### config.mk
export PLATFORM = ihp-sg13g2
export DESIGN_NAME = alu_cmd_sequencer
export DESIGN_NICKNAME = d
export VERILOG_FILES = /design/src/rtl/alu_cmd_sequencer.sv
export SDC_FILE = /design/constraint.sdc
export NUM_CORES = 1
export LEC_CHECK = 0
export BUFFER_PORTS_ARGS = -buffer_cell sg13g2_buf_2
export CAP_MARGIN = 40
export CORE_MARGIN = 22
export CORE_UTILIZATION = 52
export DETAILED_ROUTE_END_ITERATION = 10
export PLACE_DENSITY = 0.76
export SYNTH_ARGS = -nofsm -noshare
export SYNTH_HDL_FRONTEND = slang
export SYNTH_SLANG_ARGS = --single-unit
### constraint.sdc
create_clock -name clk -period 1.1 [get_ports clk]
set_input_delay 0.055 -clock clk [delete_from_list [all_inputs] [get_ports clk]]
set_output_delay 0.055 -clock clk [all_outputs]
set_load 0.05 [all_outputs]
### src/rtl/alu_cmd_sequencer.sv
// Command sequencer in front of the ALU: queues {op,A,B} commands, issues one at a time
// over the start/done handshake and returns result+status on a valid/ready response port.
module alu_cmd_sequencer #(
    parameter int unsigned DEPTH   = 4,
    parameter int unsigned OP_W    = 4,
    parameter int unsigned TIMEOUT = 16,
    parameter logic [(1<<OP_W)-1:0] NOP_MASK = {{((1<<OP_W)-1){1'b0}}, 1'b1}
) (
    input  logic            clk,
    input  logic            reset_n,
    input  logic            cmd_valid,
    output logic            cmd_ready,
    input  logic [OP_W-1:0] cmd_op,
    input  logic [7:0]      cmd_a,
    input  logic [7:0]      cmd_b,
    output logic            alu_start,
    output logic [OP_W-1:0] alu_op,
    output logic [7:0]      alu_a,
    output logic [7:0]      alu_b,
    input  logic            alu_done,
    input  logic            alu_error,
    input  logic [15:0]     alu_result,
    output logic            rsp_valid,
    input  logic            rsp_ready,
    output logic [15:0]     rsp_result,
    output logic [1:0]      rsp_status,
    output logic            busy
);

    localparam int unsigned PTR_W = $clog2(DEPTH);
    localparam int unsigned CNT_W = $clog2(TIMEOUT);
    localparam int unsigned ENT_W = OP_W + 16;

    localparam logic [1:0] ST_OK      = 2'b00;
    localparam logic [1:0] ST_ILLEGAL = 2'b01;
    localparam logic [1:0] ST_TIMEOUT = 2'b10;

    typedef enum logic [1:0] {S_IDLE, S_WAIT, S_RESP} state_t;

    state_t             state_q, state_d;
    logic [PTR_W:0]     wr_ptr_q, wr_ptr_d;
    logic [PTR_W:0]     rd_ptr_q, rd_ptr_d;
    logic [CNT_W-1:0]   cnt_q, cnt_d;
    logic [OP_W-1:0]    op_q, op_d;
    logic [7:0]         a_q, a_d;
    logic [7:0]         b_q, b_d;
    logic [15:0]        result_q, result_d;
    logic [1:0]         status_q, status_d;
    logic [ENT_W-1:0]   mem_q [DEPTH];

    logic               empty;
    logic               full;
    logic               push;
    logic [ENT_W-1:0]   head;
    logic [OP_W-1:0]    head_op;

    // Extra wrap bit distinguishes full from empty when the index bits match.
    assign empty   = (wr_ptr_q == rd_ptr_q);
    assign full    = (wr_ptr_q[PTR_W] != rd_ptr_q[PTR_W]) &&
                     (wr_ptr_q[PTR_W-1:0] == rd_ptr_q[PTR_W-1:0]);
    assign push    = cmd_valid && !full;
    assign head    = mem_q[rd_ptr_q[PTR_W-1:0]];
    assign head_op = head[ENT_W-1 -: OP_W];

    assign cmd_ready  = !full;
    assign alu_op     = op_q;
    assign alu_a      = a_q;
    assign alu_b      = b_q;
    assign rsp_valid  = (state_q == S_RESP);
    assign rsp_result = result_q;
    assign rsp_status = status_q;
    assign busy       = (state_q != S_IDLE) || !empty;

    always_ff @(posedge clk) begin
        if (push) begin
            mem_q[wr_ptr_q[PTR_W-1:0]] <= {cmd_op, cmd_a, cmd_b};
        end
    end

    always_comb begin
        state_d   = state_q;
        rd_ptr_d  = rd_ptr_q;
        wr_ptr_d  = push ? wr_ptr_q + (PTR_W+1)'(1) : wr_ptr_q;
        cnt_d     = cnt_q;
        op_d      = op_q;
        a_d       = a_q;
        b_d       = b_q;
        result_d  = result_q;
        status_d  = status_q;
        alu_start = 1'b0;

        case (state_q)
            S_IDLE: begin
                if (!empty) begin
                    {op_d, a_d, b_d} = head;
                    rd_ptr_d = rd_ptr_q + (PTR_W+1)'(1);
                    cnt_d    = '0;
                    if (NOP_MASK[head_op]) begin
                        result_d = '0;
                        status_d = ST_OK;
                        state_d  = S_RESP;
                    end else begin
                        state_d  = S_WAIT;
                    end
                end
            end
            S_WAIT: begin
                // Start is a level until completion so the ALU never sees a second start.
                alu_start = !alu_done && !alu_error;
                if (alu_error) begin
                    result_d = '0;
                    status_d = ST_ILLEGAL;
                    state_d  = S_RESP;
                end else if (alu_done) begin
                    result_d = alu_result;
                    status_d = ST_OK;
                    state_d  = S_RESP;
                end else if (cnt_q == CNT_W'(TIMEOUT - 1)) begin
                    result_d = '0;
                    status_d = ST_TIMEOUT;
                    state_d  = S_RESP;
                end else begin
                    cnt_d = cnt_q + CNT_W'(1);
                end
            end
            S_RESP: begin
                if (rsp_ready) begin
                    state_d = S_IDLE;
                end
            end
            default: state_d = S_IDLE;
        endcase
    end

    always_ff @(posedge clk) begin
        if (!reset_n) begin
            state_q  <= S_IDLE;
            wr_ptr_q <= '0;
            rd_ptr_q <= '0;
            cnt_q    <= '0;
            op_q     <= '0;
            a_q      <= '0;
            b_q      <= '0;
            result_q <= '0;
            status_q <= '0;
        end else begin
            state_q  <= state_d;
            wr_ptr_q <= wr_ptr_d;
            rd_ptr_q <= rd_ptr_d;
            cnt_q    <= cnt_d;
            op_q     <= op_d;
            a_q      <= a_d;
            b_q      <= b_d;
            result_q <= result_d;
            status_q <= status_d;
        end
    end

endmodule

; ---- Word level (Yosys, flattened, before mapping)
; Memories as Yosys holds them, arrays and structs flattened. A register that Yosys moved wholly into a read port is not among the register bits.
; Index checks and enable logic that the tools add are counted.
[totals]
regBits = 50
ram_bits = 80
mem_bits_ro = 16
memories = 2
[classes]
addsub = 3
n_lt_le_gt_ge = 1
n_eq_ne = 13
muxes = 29
bitwise_logic = 1
n_reduce_logical = 15
[mem_list]
columns = name, depth, word_bits, read_ports, rd_ports_with_merged_regs, write_ports, line_no
row1 = mem_q, 4, 20, 1, 1, 1, 49  ; logic [ENT_W-1:0] mem_q [DEPTH];
row2 = (name not given), 16, 1, 1, 0, 0, 98  ; if (NOP_MASK[head_op]) begin
[ops]
columns = op, n
row1 = 2-to-1 mux 16 bit, 5
row2 = one-hot mux 16 bit (2 select lines), 1
row3 = 2-to-1 mux 2 bit, 12
row4 = 2-to-1 mux 4 bit, 4
row5 = "inequality test 2 bit, second input constant", 5
row6 = one-hot mux 4 bit (2 select lines), 1
row7 = "adder 3 x 1 -> 3 bit, second input constant", 2
row8 = one-hot mux 2 bit (3 select lines), 1
row9 = "< comparator 4 x 5 -> 1 bit, second input constant", 1
row10 = AND reduction 5 bit, 1
row11 = "adder 4 x 1 -> 4 bit, second input constant", 1
row12 = "== test 4 bit, second input constant", 1
row13 = logical NOT 1 bit, 4
row14 = 2-to-1 mux 1 bit, 4
row15 = "inequality test 4 bit, second input constant", 1
row16 = one-hot mux 2 bit (2 select lines), 1
row17 = AND reduction 4 bit, 1
row18 = nonzero test 2 bit, 2
row19 = == test 3 bit, 1
row20 = logical AND 1 bit, 3
row21 = AND reduction 3 bit, 1
row22 = "== test 2 x 1 -> 1 bit, second input constant", 1
row23 = == test 2 bit, 1
row24 = "== test 2 bit, second input constant", 1
row25 = other kinds (6), 6

; ---- Longest topological paths before layout
; Gate-level depths: netlist of run 1.
[depth]
word_depth = 6
depth_mapped = 8
depth_no_buf = 5

; ---- Least setup slack after synthesis of run 1
; Ideal clock, no wire load.
[synth_path]
kind = reg-to-reg
from = reg state_q[1]
to = reg cnt_q[3]
arrival_time_ns = 1.286
path_slack_ns = -0.308
path_stages_with_launch = 6
n_path_buf = 0
period_less_slack_ns = 1.408
path_cell_list = dfrbpq_1 -> nand2b_2 -> nor3_1 -> and3_1 -> a21oi_1 -> nor2_1
[synth_via]
elab_chain_len = 3
[synth_lines]
columns = item, line_no
row1 = start: declaration, 40  ; state_t state_q, state_d;
row2 = start signal: assignment, 147  ; state_q <= state_d;
row3 = == test 2 x 1 -> 1 bit or logical NOT 2 bit (tied branches), 92  ; case (state_q)
row4 = inequality test 2 bit (no source line) or nonzero test 2 bit (tied branches), -
row5 = AND reduction 5 bit (no source line), -
row6 = end signal: assignment, 150  ; cnt_q <= cnt_d;
row7 = end: declaration, 43  ; logic [CNT_W-1:0] cnt_q, cnt_d;
; Several ways; a longest one is shown, not always the timed one.
; A chain may end at the register's enable or synchronous reset.

; ---- Final worst setup path of run 1
[layout_path]
from = reg wr_ptr_q[0]
to = mem mem_q[0][13] (netlist bit)
[layout_via]
elab_chain_len = 6
[layout_lines]
columns = item, line_no
row1 = start: declaration, 41  ; logic [PTR_W:0] wr_ptr_q, wr_ptr_d;
row2 = start signal: assignment, 148  ; wr_ptr_q <= wr_ptr_d;
row3 = == test 2 bit, 60  ; (wr_ptr_q[PTR_W-1:0] == rd_ptr_q[PTR_W-1:0]);
row4 = logical AND 1 bit, 59  ; assign full = (wr_ptr_q[PTR_W] != rd_ptr_q[PTR_W]) &&
row5 = logical NOT 1 bit, 61  ; assign push = cmd_valid && !full;
row6 = logical AND 1 bit, 61
row7 = 2-to-1 mux 1 bit, 75  ; if (push) begin
row8 = 2-to-1 mux 1 bit (implied by the code), 76  ; mem_q[wr_ptr_q[PTR_W-1:0]] <= {cmd_op, cmd_a, cmd_b};
row9 = end: declaration, 49
; Several ways; a longest one is shown, not always the timed one.

==> results.md, run 1 <==
- Status: finished with violations
- Failing checks: fanout limit, setup timing
- Synth Instances: 444
- CP Data Arrival Time: 1600 ps
- CTS tree: done
- Clock sink total: 132
- Tot GR Track Use: 8.74%
- Fillers: 655
- Starting density of the core: 53.7%
- Final Critical Period: 1370 ps
- Clock Skew: 10.6 ps
- Layout area overhead: 48.9%
- Power Density: 1350 nW/um^2
- Ant. Diodes: 0
- Placed inst area: 12800 um^2
- Ys Warns: 1
- Clk pin slew, worst setup/hold paths: 20 ps
- Max-slew violations: 0
- Sequential area share after synthesis: 60.0%
- Skew-Pair Late Insertion Delay: 370 ps
- Die width: 188 um
- Finished Layout Cells: 821
- DR pass1 iterations: 4
- Count leader, synth: dfrbpq_1
- Final hold violation count: 0
- Initial antenna violation count: 0
- VDD IR max: 31.5 mV
- Largest net degree at the start of global routing: 17
- Std-Cell Rows: 37
- H-tree Lvls: 5
- Final TNS setup: -22600 ps
- Startpoint Class: register
- Share of layout cells above drive strength 1: 31.8%
- Setup CP Type: reg2reg
- Post-DR wirelength/cell: 29.4 um
- Clk root buf: buf_8
- Synth Register Bits: 132
- DR DRC count: 0
- R2R setup slack: -270 ps
- RSZ-0062 raised after global routing: yes
- Number of port buffers: 83
- Dpl hpwl: 14400 um
- Max Freq: 731 MHz
- Core footprint: 20100 um^2
- Prevailing post-synth register cell: dfrbpq_1
- Final Worst Setup Slack: -268 ps
- Mapped Area: 10800 um^2
- Tap cell count: 0
- I/O pin count: 84
- Hold crit path type: in2reg
- Dominant cells by area after synthesis: dfrbpq_1 (60%), mux2_1 (13%), mux4_1 (7.1%), nand2_1 (3.8%), a21oi_1 (2.5%)
- Slew HR: 91.2%
- Least-Margin Pin Slew: 219 ps
- Post-route cell area: 16000 um^2
- Via count: 4647
- Yosys cell types: 34
- Via-to-Cell Ratio: 5.66
- Number of max-cap violations: 0
- CP Data Required Time: 1330 ps
- Antenna Violating Nets Remaining: 0
- First-pass GRT wire length: 35600 um
- Die height: 188 um
- Max-fanout violation count: 1
- Worst-path maximum fanout: 7
- Die area: 35300 um^2
- Yosys top cell by area: dfrbpq_1
- Initial DRC Count: 269
- Vias in the first global route: 4958
- Cts bufs inserted: 49
- P_leak: 424 nW
- Worst setup EP type: register
- DRT Wirelength: 24200 um
- Avg Cell Area, Syn: 24.3 um^2
- Nets: 859
- Clk buf depth: 3
- Final Setup Violations: 133
- Most instantiated cells after synthesis: dfrbpq_1 (132), mux2_1 (80), nand2_1 (57), a21oi_1 (30), nand3_1 (22)
- Placed cells: 699
- Remaining global-route overflow: 0
- GP Congestion: 0.539
- Post-synth top area share: 60.0%
- Fin crit share: 124%
[cell usage in the layout (no fill, tap or decap), types with 4 or more instances in the layout]
cell,n
tiehi,132
dfrbpq_1,125
buf_2,101
mux2_1,80
buf_8,62
buf_1,42
dlygate4sd3_1,40
nand2_1,33
nand2_2,24
a21oi_2,24
buf_16,24
nand3_1,22
o21ai_1,21
mux4_1,20
nor2_1,9
dfrbpq_2,7
xor2_1,6
inv_1,6
a21oi_1,6
buf_4,5
nor2_2,4
[what timing repair did]
| item | 4_1_cts | 5_1_grt |
|---|---|---|
| hold endpoints to repair | 101 | 0 |
| pin swaps | 28 | 37 |
| endpoints found under the setup margin | 121 | 135 |
| hold buffers | 40 | 0 |
| gates resized for setup | 65 | 63 |
| setup buffers | 30 | 14 |
[area by class of cell]
cell class                      count  area [um^2]  share of cell area (%)
Sequential cell                   132         6480                    40.4
Multi-Input combinational cell    277         4080                    25.4
Timing Repair Buffer              223         2980                    18.6
Clock buffer                       51         1520                    9.47
Tie cell                          132          958                    5.97
Clock inverter                      4         21.8                   0.136
Inverter                            2         10.9                  0.0679
[report_power, final]
group / internal [W] / total, W / switching, W
combinational: 0.00325 / 0.00619 / 0.00293
sequential: 0.00864 / 0.00930 / 0.000661
clock: 0.00433 / 0.00616 / 0.00182
[sequential cells by signal (all words and copies together) (netlist names), named ones only]
| register | flops |
|---|---|
| alu_a | 8 |
| cnt_q | 4 |
| wr_ptr_q | 3 |
| state_q | 2 |
| rsp_result | 16 |
| alu_op | 4 |
| alu_b | 8 |
| mem_q | 80 |
| rd_ptr_q | 3 |
| rsp_status | 2 |
[logic make-up after synthesis]
| family | after synthesis | synth area share (%) |
|---|---|---|
| XOR/XNOR | 9 | 1.21 |
| AO/OA/AOI/OAI | 51 | 4.29 |
| AND/OR/NAND/NOR | 117 | 9.49 |
| flip-flops | 132 | 60.0 |
| other | 1 | 0.0673 |
| buffers and inverters | 34 | 4.39 |
| multiplexers | 100 | 20.5 |
[metrics by stage]
step	setup WS (ps)	hold WS (ps)	utilization, %	power (W)
6_report	-268	60.7	79.9	0.0216
5_1_grt	-301	67.5	79.9	0.0224
4_1_cts	-204	89.2	77.5	0.0206
3_5_place_dp	-106	222	63.8	0.0138
3_3_place_gp	-94.7	217	63.8	0.0137
2_1_floorplan	-79.4	151	-	0.0123
[per-layer routing]
metal,GRT usage [%],wire [um],up-vias
Metal1,-,-,2335
Metal2,23.3,13700,2201
Metal3,12.8,9570,109
Metal4,0.138,870,2
Metal5,0,1,-
[worst max-delay path: stages (launching register included)]
cell and delay, ps:
dfrbpq_1 180, xor2_1 140, buf_1 100, or3_1 130, buf_1 110, nand2_2 60
or3_2 250, buf_8 120, mux2_1 150
[worst paths after layout]
| path | start | to | depth (start not counted) |
|---|---|---|---|
| max | wr_ptr_q[0] | mem_q[0][13] | 8 |
| min | cmd_valid | wr_ptr_q[0] | 5 |
| max reg2reg | wr_ptr_q[0] | mem_q[0][13] | 8 |
| min reg2reg | alu_b[3] | alu_b[3] | 2 |
Note: power is estimated with default switching activity, not from simulation.
==> run 2, diff against run 1 <==
ABC_AREA = 1   (was default)
CORE_MARGIN = 20   (was 22)
SKIP_CTS_REPAIR_TIMING = 1   (was default)
==> results.md, run 2 <==
- Status: finished with violations
- Failing checks: fanout limit, setup timing
- H-tree Lvls: 5
- Tot GR Track Use: 8.53%
- Slew HR: 90.4%
- CP cell instances: buf_8 > nand2_1 > nand2_2 > nor2_2 > nor2_2 > nor2_2 > nand2_2 > nand2_2 > buf_8 > buf_8 > nand3_1 > nand2_1 > nor2_2
- Post-layout util: 82.3%
- Share of layout cells above drive strength 1: 35.1%
- Post-DR wirelength/cell: 25.9 um
- DR DRC count: 0
- RSZ-0062 raised after global routing: yes
- Worst path max stage delay: 220 ps
- Synth Instances: 699
- Sequential area share after synthesis: 55.1%
- P_leak: 457 nW
- Skew-Pair Late Insertion Delay: 380 ps
- GP Congestion: 0.535
- VDD IR max: 24.5 mV
- Avg Cell Area, Syn: 16.8 um^2
- Mapped Area: 11700 um^2
- Largest net degree at the start of global routing: 17
- Clock sink total: 132
- Dpl ws: -360 ps
- I/O pin count: 84
- CTS tree: done
- Clk pwr share: 27.4%
- Max-slew violations: 0
- R2R depth: 13
- R2R setup slack: -140 ps
- Max-fanout violation count: 1
- Initial antenna violation count: 1
- Clk buf depth: 3
- Worst-path maximum fanout: 7
- Worst setup EP type: register
- Most instantiated cells after synthesis: nand2_1 (143), dfrbpq_1 (132), o21ai_1 (118), a21oi_1 (56), inv_1 (56)
- Initial DRC Count: 387
- CP Data Arrival Time: 1480 ps
- Count leader, synth: nand2_1
- Reg2reg end: rsp_result[13]
- Via count: 6158
- Total chip power: 0.0224 W
- Max reg flops: 80
- Grt peak-use layer: Metal2
- Final TNS setup: -8400 ps
- Clk pin slew, worst setup/hold paths: 20 ps
- GR Util Metal3: 12.7%
- Tap cell count: 0
- P_int: 0.0163 W
- Commonest non-fill, non-tap cell in the layout: tiehi
- Slowest CP cell: dfrbpq_2
- Clk root buf: buf_8
- Via-to-Cell Ratio: 5.53
- Dpl hpwl: 16800 um
- Layout area overhead: 54.8%
- CP most frequent cell: nor2_2
- Yosys top cell by area: dfrbpq_1
- Prevailing post-synth register cell: dfrbpq_1
- Setup CP Type: reg2reg
- Die width: 190 um
- Switching Share: 27.3%
- Sequential share of power: 39.6%
- Grt Metal2 use: 22.6%
- Metal4 Use GR: 0%
- Number of port buffers: 83
- Ys Warns: 1
- Hold crit path type: in2reg
- Synth Register Bits: 132
- Hold path start: cmd_valid
- Core footprint: 22100 um^2
- First-pass GRT wire length: 35800 um
- Final Worst Setup Slack: -142 ps
- Final Critical Period: 1240 ps
- Cts bufs inserted: 49
- Startpoint Class: register
- Dominant cells by area after synthesis: dfrbpq_1 (55%), o21ai_1 (9.1%), nand2_1 (8.8%), a21oi_1 (4.3%), nor2_2 (3.2%)
- Die area: 36200 um^2
- Std-Cell Rows: 39
- DR pass1 iterations: 4
- Die height: 190 um
- Clock Skew: 14.6 ps
- Hold Path Cell Cnt: 6
- Fin crit share: 113%
- Vias in the first global route: 5601
- DRT Wirelength: 28900 um
- Number of max-cap violations: 0
- Final Setup Violations: 120
- Switching Power: 0.00613 W
- Placed inst area: 14400 um^2
- Post-route cell area: 18200 um^2
- Combinational cell fraction of total power: 33.0%
- Least-Margin Pin Slew: 239 ps
- Nets: 1151
- Max Freq: 805 MHz
- Most frequent cells in the layout: tiehi (132), dfrbpq_1 (125), o21ai_1 (118)
- Fillers: 697
- Power Density: 1230 nW/um^2
- Starting density of the core: 53.2%
- Hold path endpoint: wr_ptr_q[0]
- Yosys cell types: 28
- Antenna Violating Nets Remaining: 0
- Final hold violation count: 0
- Post-synth top area share: 55.1%
- CP Data Required Time: 1340 ps
- Remaining global-route overflow: 0
run 2: cell types whose count changed in the layout (fill, tap and decap cells not counted), moves of 22 or more:
cell and delta:
buf_1 +29, nand2_2 +69, a21oi_1 +48, nand2_1 +26, nor2_2 +40, inv_1 +50, mux2_1 -64, buf_16 +22
o21ai_1 +97, a21oi_2 -22
run 2: power groups by stage:
stage / clock (W) / combinational, W / sequential [W]
2_1_floorplan: 0 / 0.00332 / 0.00930
3_3_place_gp: 0 / 0.00527 / 0.00882
3_5_place_dp: 0 / 0.00542 / 0.00885
4_1_cts: 0.00615 / 0.00548 / 0.00881
5_1_grt: 0.00643 / 0.00790 / 0.00897
6_report: 0.00615 / 0.00739 / 0.00889
run 2: metal layers:
layer	wire (um)	share of wire, %
Metal2	17100	59
Metal3	10300	36
Metal4	1430	5.0
Metal5	32	0.11
run 2: through the flow:
stage          hold slack (ps)  instances
2_1_floorplan              190        830
3_3_place_gp               276        988
3_5_place_dp               281        990
4_1_cts                  -90.8       1044
5_1_grt                   57.3       1113
6_report                  62.1       1113
run 2: worst max-delay path by stage:
| stage | startpoint | end | slack [ps] | cells past startpoint |
|---|---|---|---|---|
| final | register | rsp_result[13] | -140 | 13 |
| after detailed placement | cnt_q[1] | rsp_result[9] | -360 | 13 |
| after global placement | wr_ptr_q[2] | mem_q[0][15] | -130 | 9 |
| after CTS | cnt_q[1] | rsp_result[9] | -370 | 13 |
| after floorplan | wr_ptr_q[2] | mem_q[3][0] | -260 | 9 |
| after global routing | register | rsp_result[13] | -210 | 13 |
run 2: area by class of cell:
| class | count | area, um^2 | area share [%] |
|---|---|---|---|
| multi-input combinational | 458 | 4560 | 25.1 |
| clock buffer | 50 | 1510 | 8.32 |
| inverter | 62 | 385 | 2.12 |
| timing repair buffer | 274 | 4250 | 23.4 |
| tie | 132 | 958 | 5.27 |
| sequential | 132 | 6480 | 35.6 |
| antenna | 1 | 5.44 | 0.0299 |
| clock inverter | 4 | 21.8 | 0.120 |
run 2: worst max-delay path, delay by kind of cell (launching register included):
family | cells | cell delay (ps)
AND/OR/NAND/NOR | 10 | 610
buffers and inverters | 3 | 280
flip-flops | 1 | 220
run 2: cell families (layout without fill, tap and decap cells):
group	Yosys count	after routing	share of synthesized area, %
AO/OA/AOI/OAI	174	174	13.4
other	1	133	0.0618
buffers and inverters	108	390	9.40
flip-flops	132	132	55.1
multiplexers	16	16	2.47
AND/OR/NAND/NOR	265	265	19.2
XOR/XNOR	3	3	0.371
==> run 3, diff against run 2 <==
BUFFER_PORTS_ARGS = default   (was -buffer_cell sg13g2_buf_2)
CORE_UTILIZATION = 56   (was 52)
DONT_BUFFER_PORTS = 1   (was default)
==> results.md, run 3 (synthesis results as in run 2) <==
- Clock sink total: 132
- CTS tree: done
- Startpoint Class: register
- Starting density of the core: 58.1%
- H-tree Lvls: 5
- R2R setup slack: -170 ps
- Sequential share of power: 44.1%
- Tap cell count: 0
- VDD IR max: 12.7 mV
- Clk root buf: buf_8
- Placed cells: 914
- Share of layout cells above drive strength 1: 25.2%
- Clk pwr share: 29.5%
- Placed inst area: 13600 um^2
- Slew HR: 89.1%
- Crit path to: state_q[1]
- CP Data Arrival Time: 1500 ps
- CP Data Required Time: 1330 ps
- Least-Margin Pin Slew: 273 ps
- Switching Power: 0.00554 W
- Post-route cell area: 16000 um^2
- Tot GR Track Use: 9.02%
- Max Freq: 789 MHz
- Via count: 5472
- Final hold violation count: 41
- Metal3 routed WL: 9300 um
- Final TNS setup: -7350 ps
- RSZ-0062 raised after global routing: yes
- Core footprint: 20200 um^2
- Switching Share: 26.8%
- I/O pin count: 84
- Most frequent cells in the layout: tiehi (132), dfrbpq_1 (125), o21ai_1 (118)
- Worst-path maximum fanout: 5
- Initial DRC Count: 320
- Vias in the first global route: 5348
- Fin crit share: 115%
- First-pass GRT wire length: 35200 um
- DR pass1 iterations: 6
- Max-slew violations: 0
- Fillers: 764
- Commonest non-fill, non-tap cell in the layout: tiehi
- Remaining global-route overflow: 0
- Number of port buffers: 0
- Status: finished with violations
- Clk pin slew, worst setup/hold paths: 20 ps
- Nets: 1046
- Die width: 185 um
- Ant. Diodes: 0
- GP Congestion: 0.489
- Number of max-cap violations: 0
- Total chip power: 0.0206 W
- DR DRC count: 0
- Clk buf depth: 3
- Hold crit path type: in2reg
- Post-DR wirelength/cell: 23.4 um
- P_leak: 410 nW
- Dpl hpwl: 16600 um
- Failing checks: hold timing, fanout limit, setup timing
- Hold_ws: -214 ps
- Power Density: 1290 nW/um^2
- P_int: 0.0151 W
- R2R depth: 12
- Max reg flops: 80
- Finished Layout Cells: 1007
- Final Critical Period: 1270 ps
- Skew-Pair Late Insertion Delay: 370 ps
- Reg2reg end: state_q[1]
- Via-to-Cell Ratio: 5.43
- Largest net degree at the start of global routing: 43
- DRT Wirelength: 23600 um
- Clock Skew: 7.99 ps
- Max-fanout violation count: 1
- Die height: 185 um
- Initial antenna violation count: 0
- Die area: 34100 um^2
- Antenna Violating Nets Remaining: 0
- Cts bufs inserted: 49
- Worst setup EP type: register
- Combinational cell fraction of total power: 26.5%
- Final Setup Violations: 119
- Std-Cell Rows: 37
- Dpl ws: -159 ps
- Layout area overhead: 36.4%
- Metal4 wire length: 700 um
- Final Worst Setup Slack: -168 ps
- Setup CP Type: reg2reg
- Metal2 wire length: 13600 um
-- run 3: changes by cell type in the layout (fill, tap and decap cells not counted), moves of 14 or more --
cell           change
buf_1             +14
buf_16            -28
buf_2             -83
dlygate4sd3_1     -15
nand2_1           +22
nand2_2           -22
-- run 3: area by class of cell --
cell class / instances / area (um^2) / share of cell area, %
inverters: 62 / 372 / 2.32
tie cells: 132 / 958 / 5.98
flip-flops and latches: 132 / 6480 / 40.5
repair buffers: 169 / 2230 / 14.0
multi-input cells: 458 / 4430 / 27.7
clock buffers: 50 / 1510 / 9.44
clock inverters: 4 / 21.8 / 0.136
-- run 3: metal layers --
metal	track usage, %	up-vias	share of wire, %
Metal1	-	2863	-
Metal2	24.2	2492	58
Metal3	13.1	117	39
Metal4	0.0664	0	3.0
Metal5	0	-	0
-- run 3: worst min-delay path by stage --
stage / end / from / cells after the start / slack (ps)
floorplan: alu_start / alu_done / 1 / 190
global placement: cnt_q[3] / reset_n / 2 / 160
detailed placement: cnt_q[3] / reset_n / 2 / 180
CTS: cnt_q[3] / reset_n / 2 / -210
global route: rsp_result[2] / reset_n / 2 / -220
finish: alu_op[0] / reset_n / 2 / -210
-- run 3: power groups by stage --
stage | Combinational, W | Clock (W) | Sequential (W)
floorplan | 0.00332 | 0 | 0.00930
global placement | 0.00468 | 0 | 0.00906
detailed placement | 0.00486 | 0 | 0.00911
CTS | 0.00492 | 0.00614 | 0.00908
global route | 0.00594 | 0.00638 | 0.00919
finish | 0.00546 | 0.00608 | 0.00909
-- run 3: stage by stage --
step | hold WS [ps] | utilization (%)
floorplan | 190 | -
global placement | 163 | 67.3
detailed placement | 175 | 67.3
CTS | -211 | 74.9
global route | -225 | 79.2
finish | -214 | 79.2
-- run 3: critical path: stages, from the launching register on --
cell and delay (ps):
dfrbpq_2 230, buf_8 100, nand2_2 40, nand2_2 50, nor2_2 70, nor2_2 60
nor2_2 90, nand2_2 80, nand2_2 60, nand2_2 120, buf_1 100, buf_2 80
a21oi_2 60
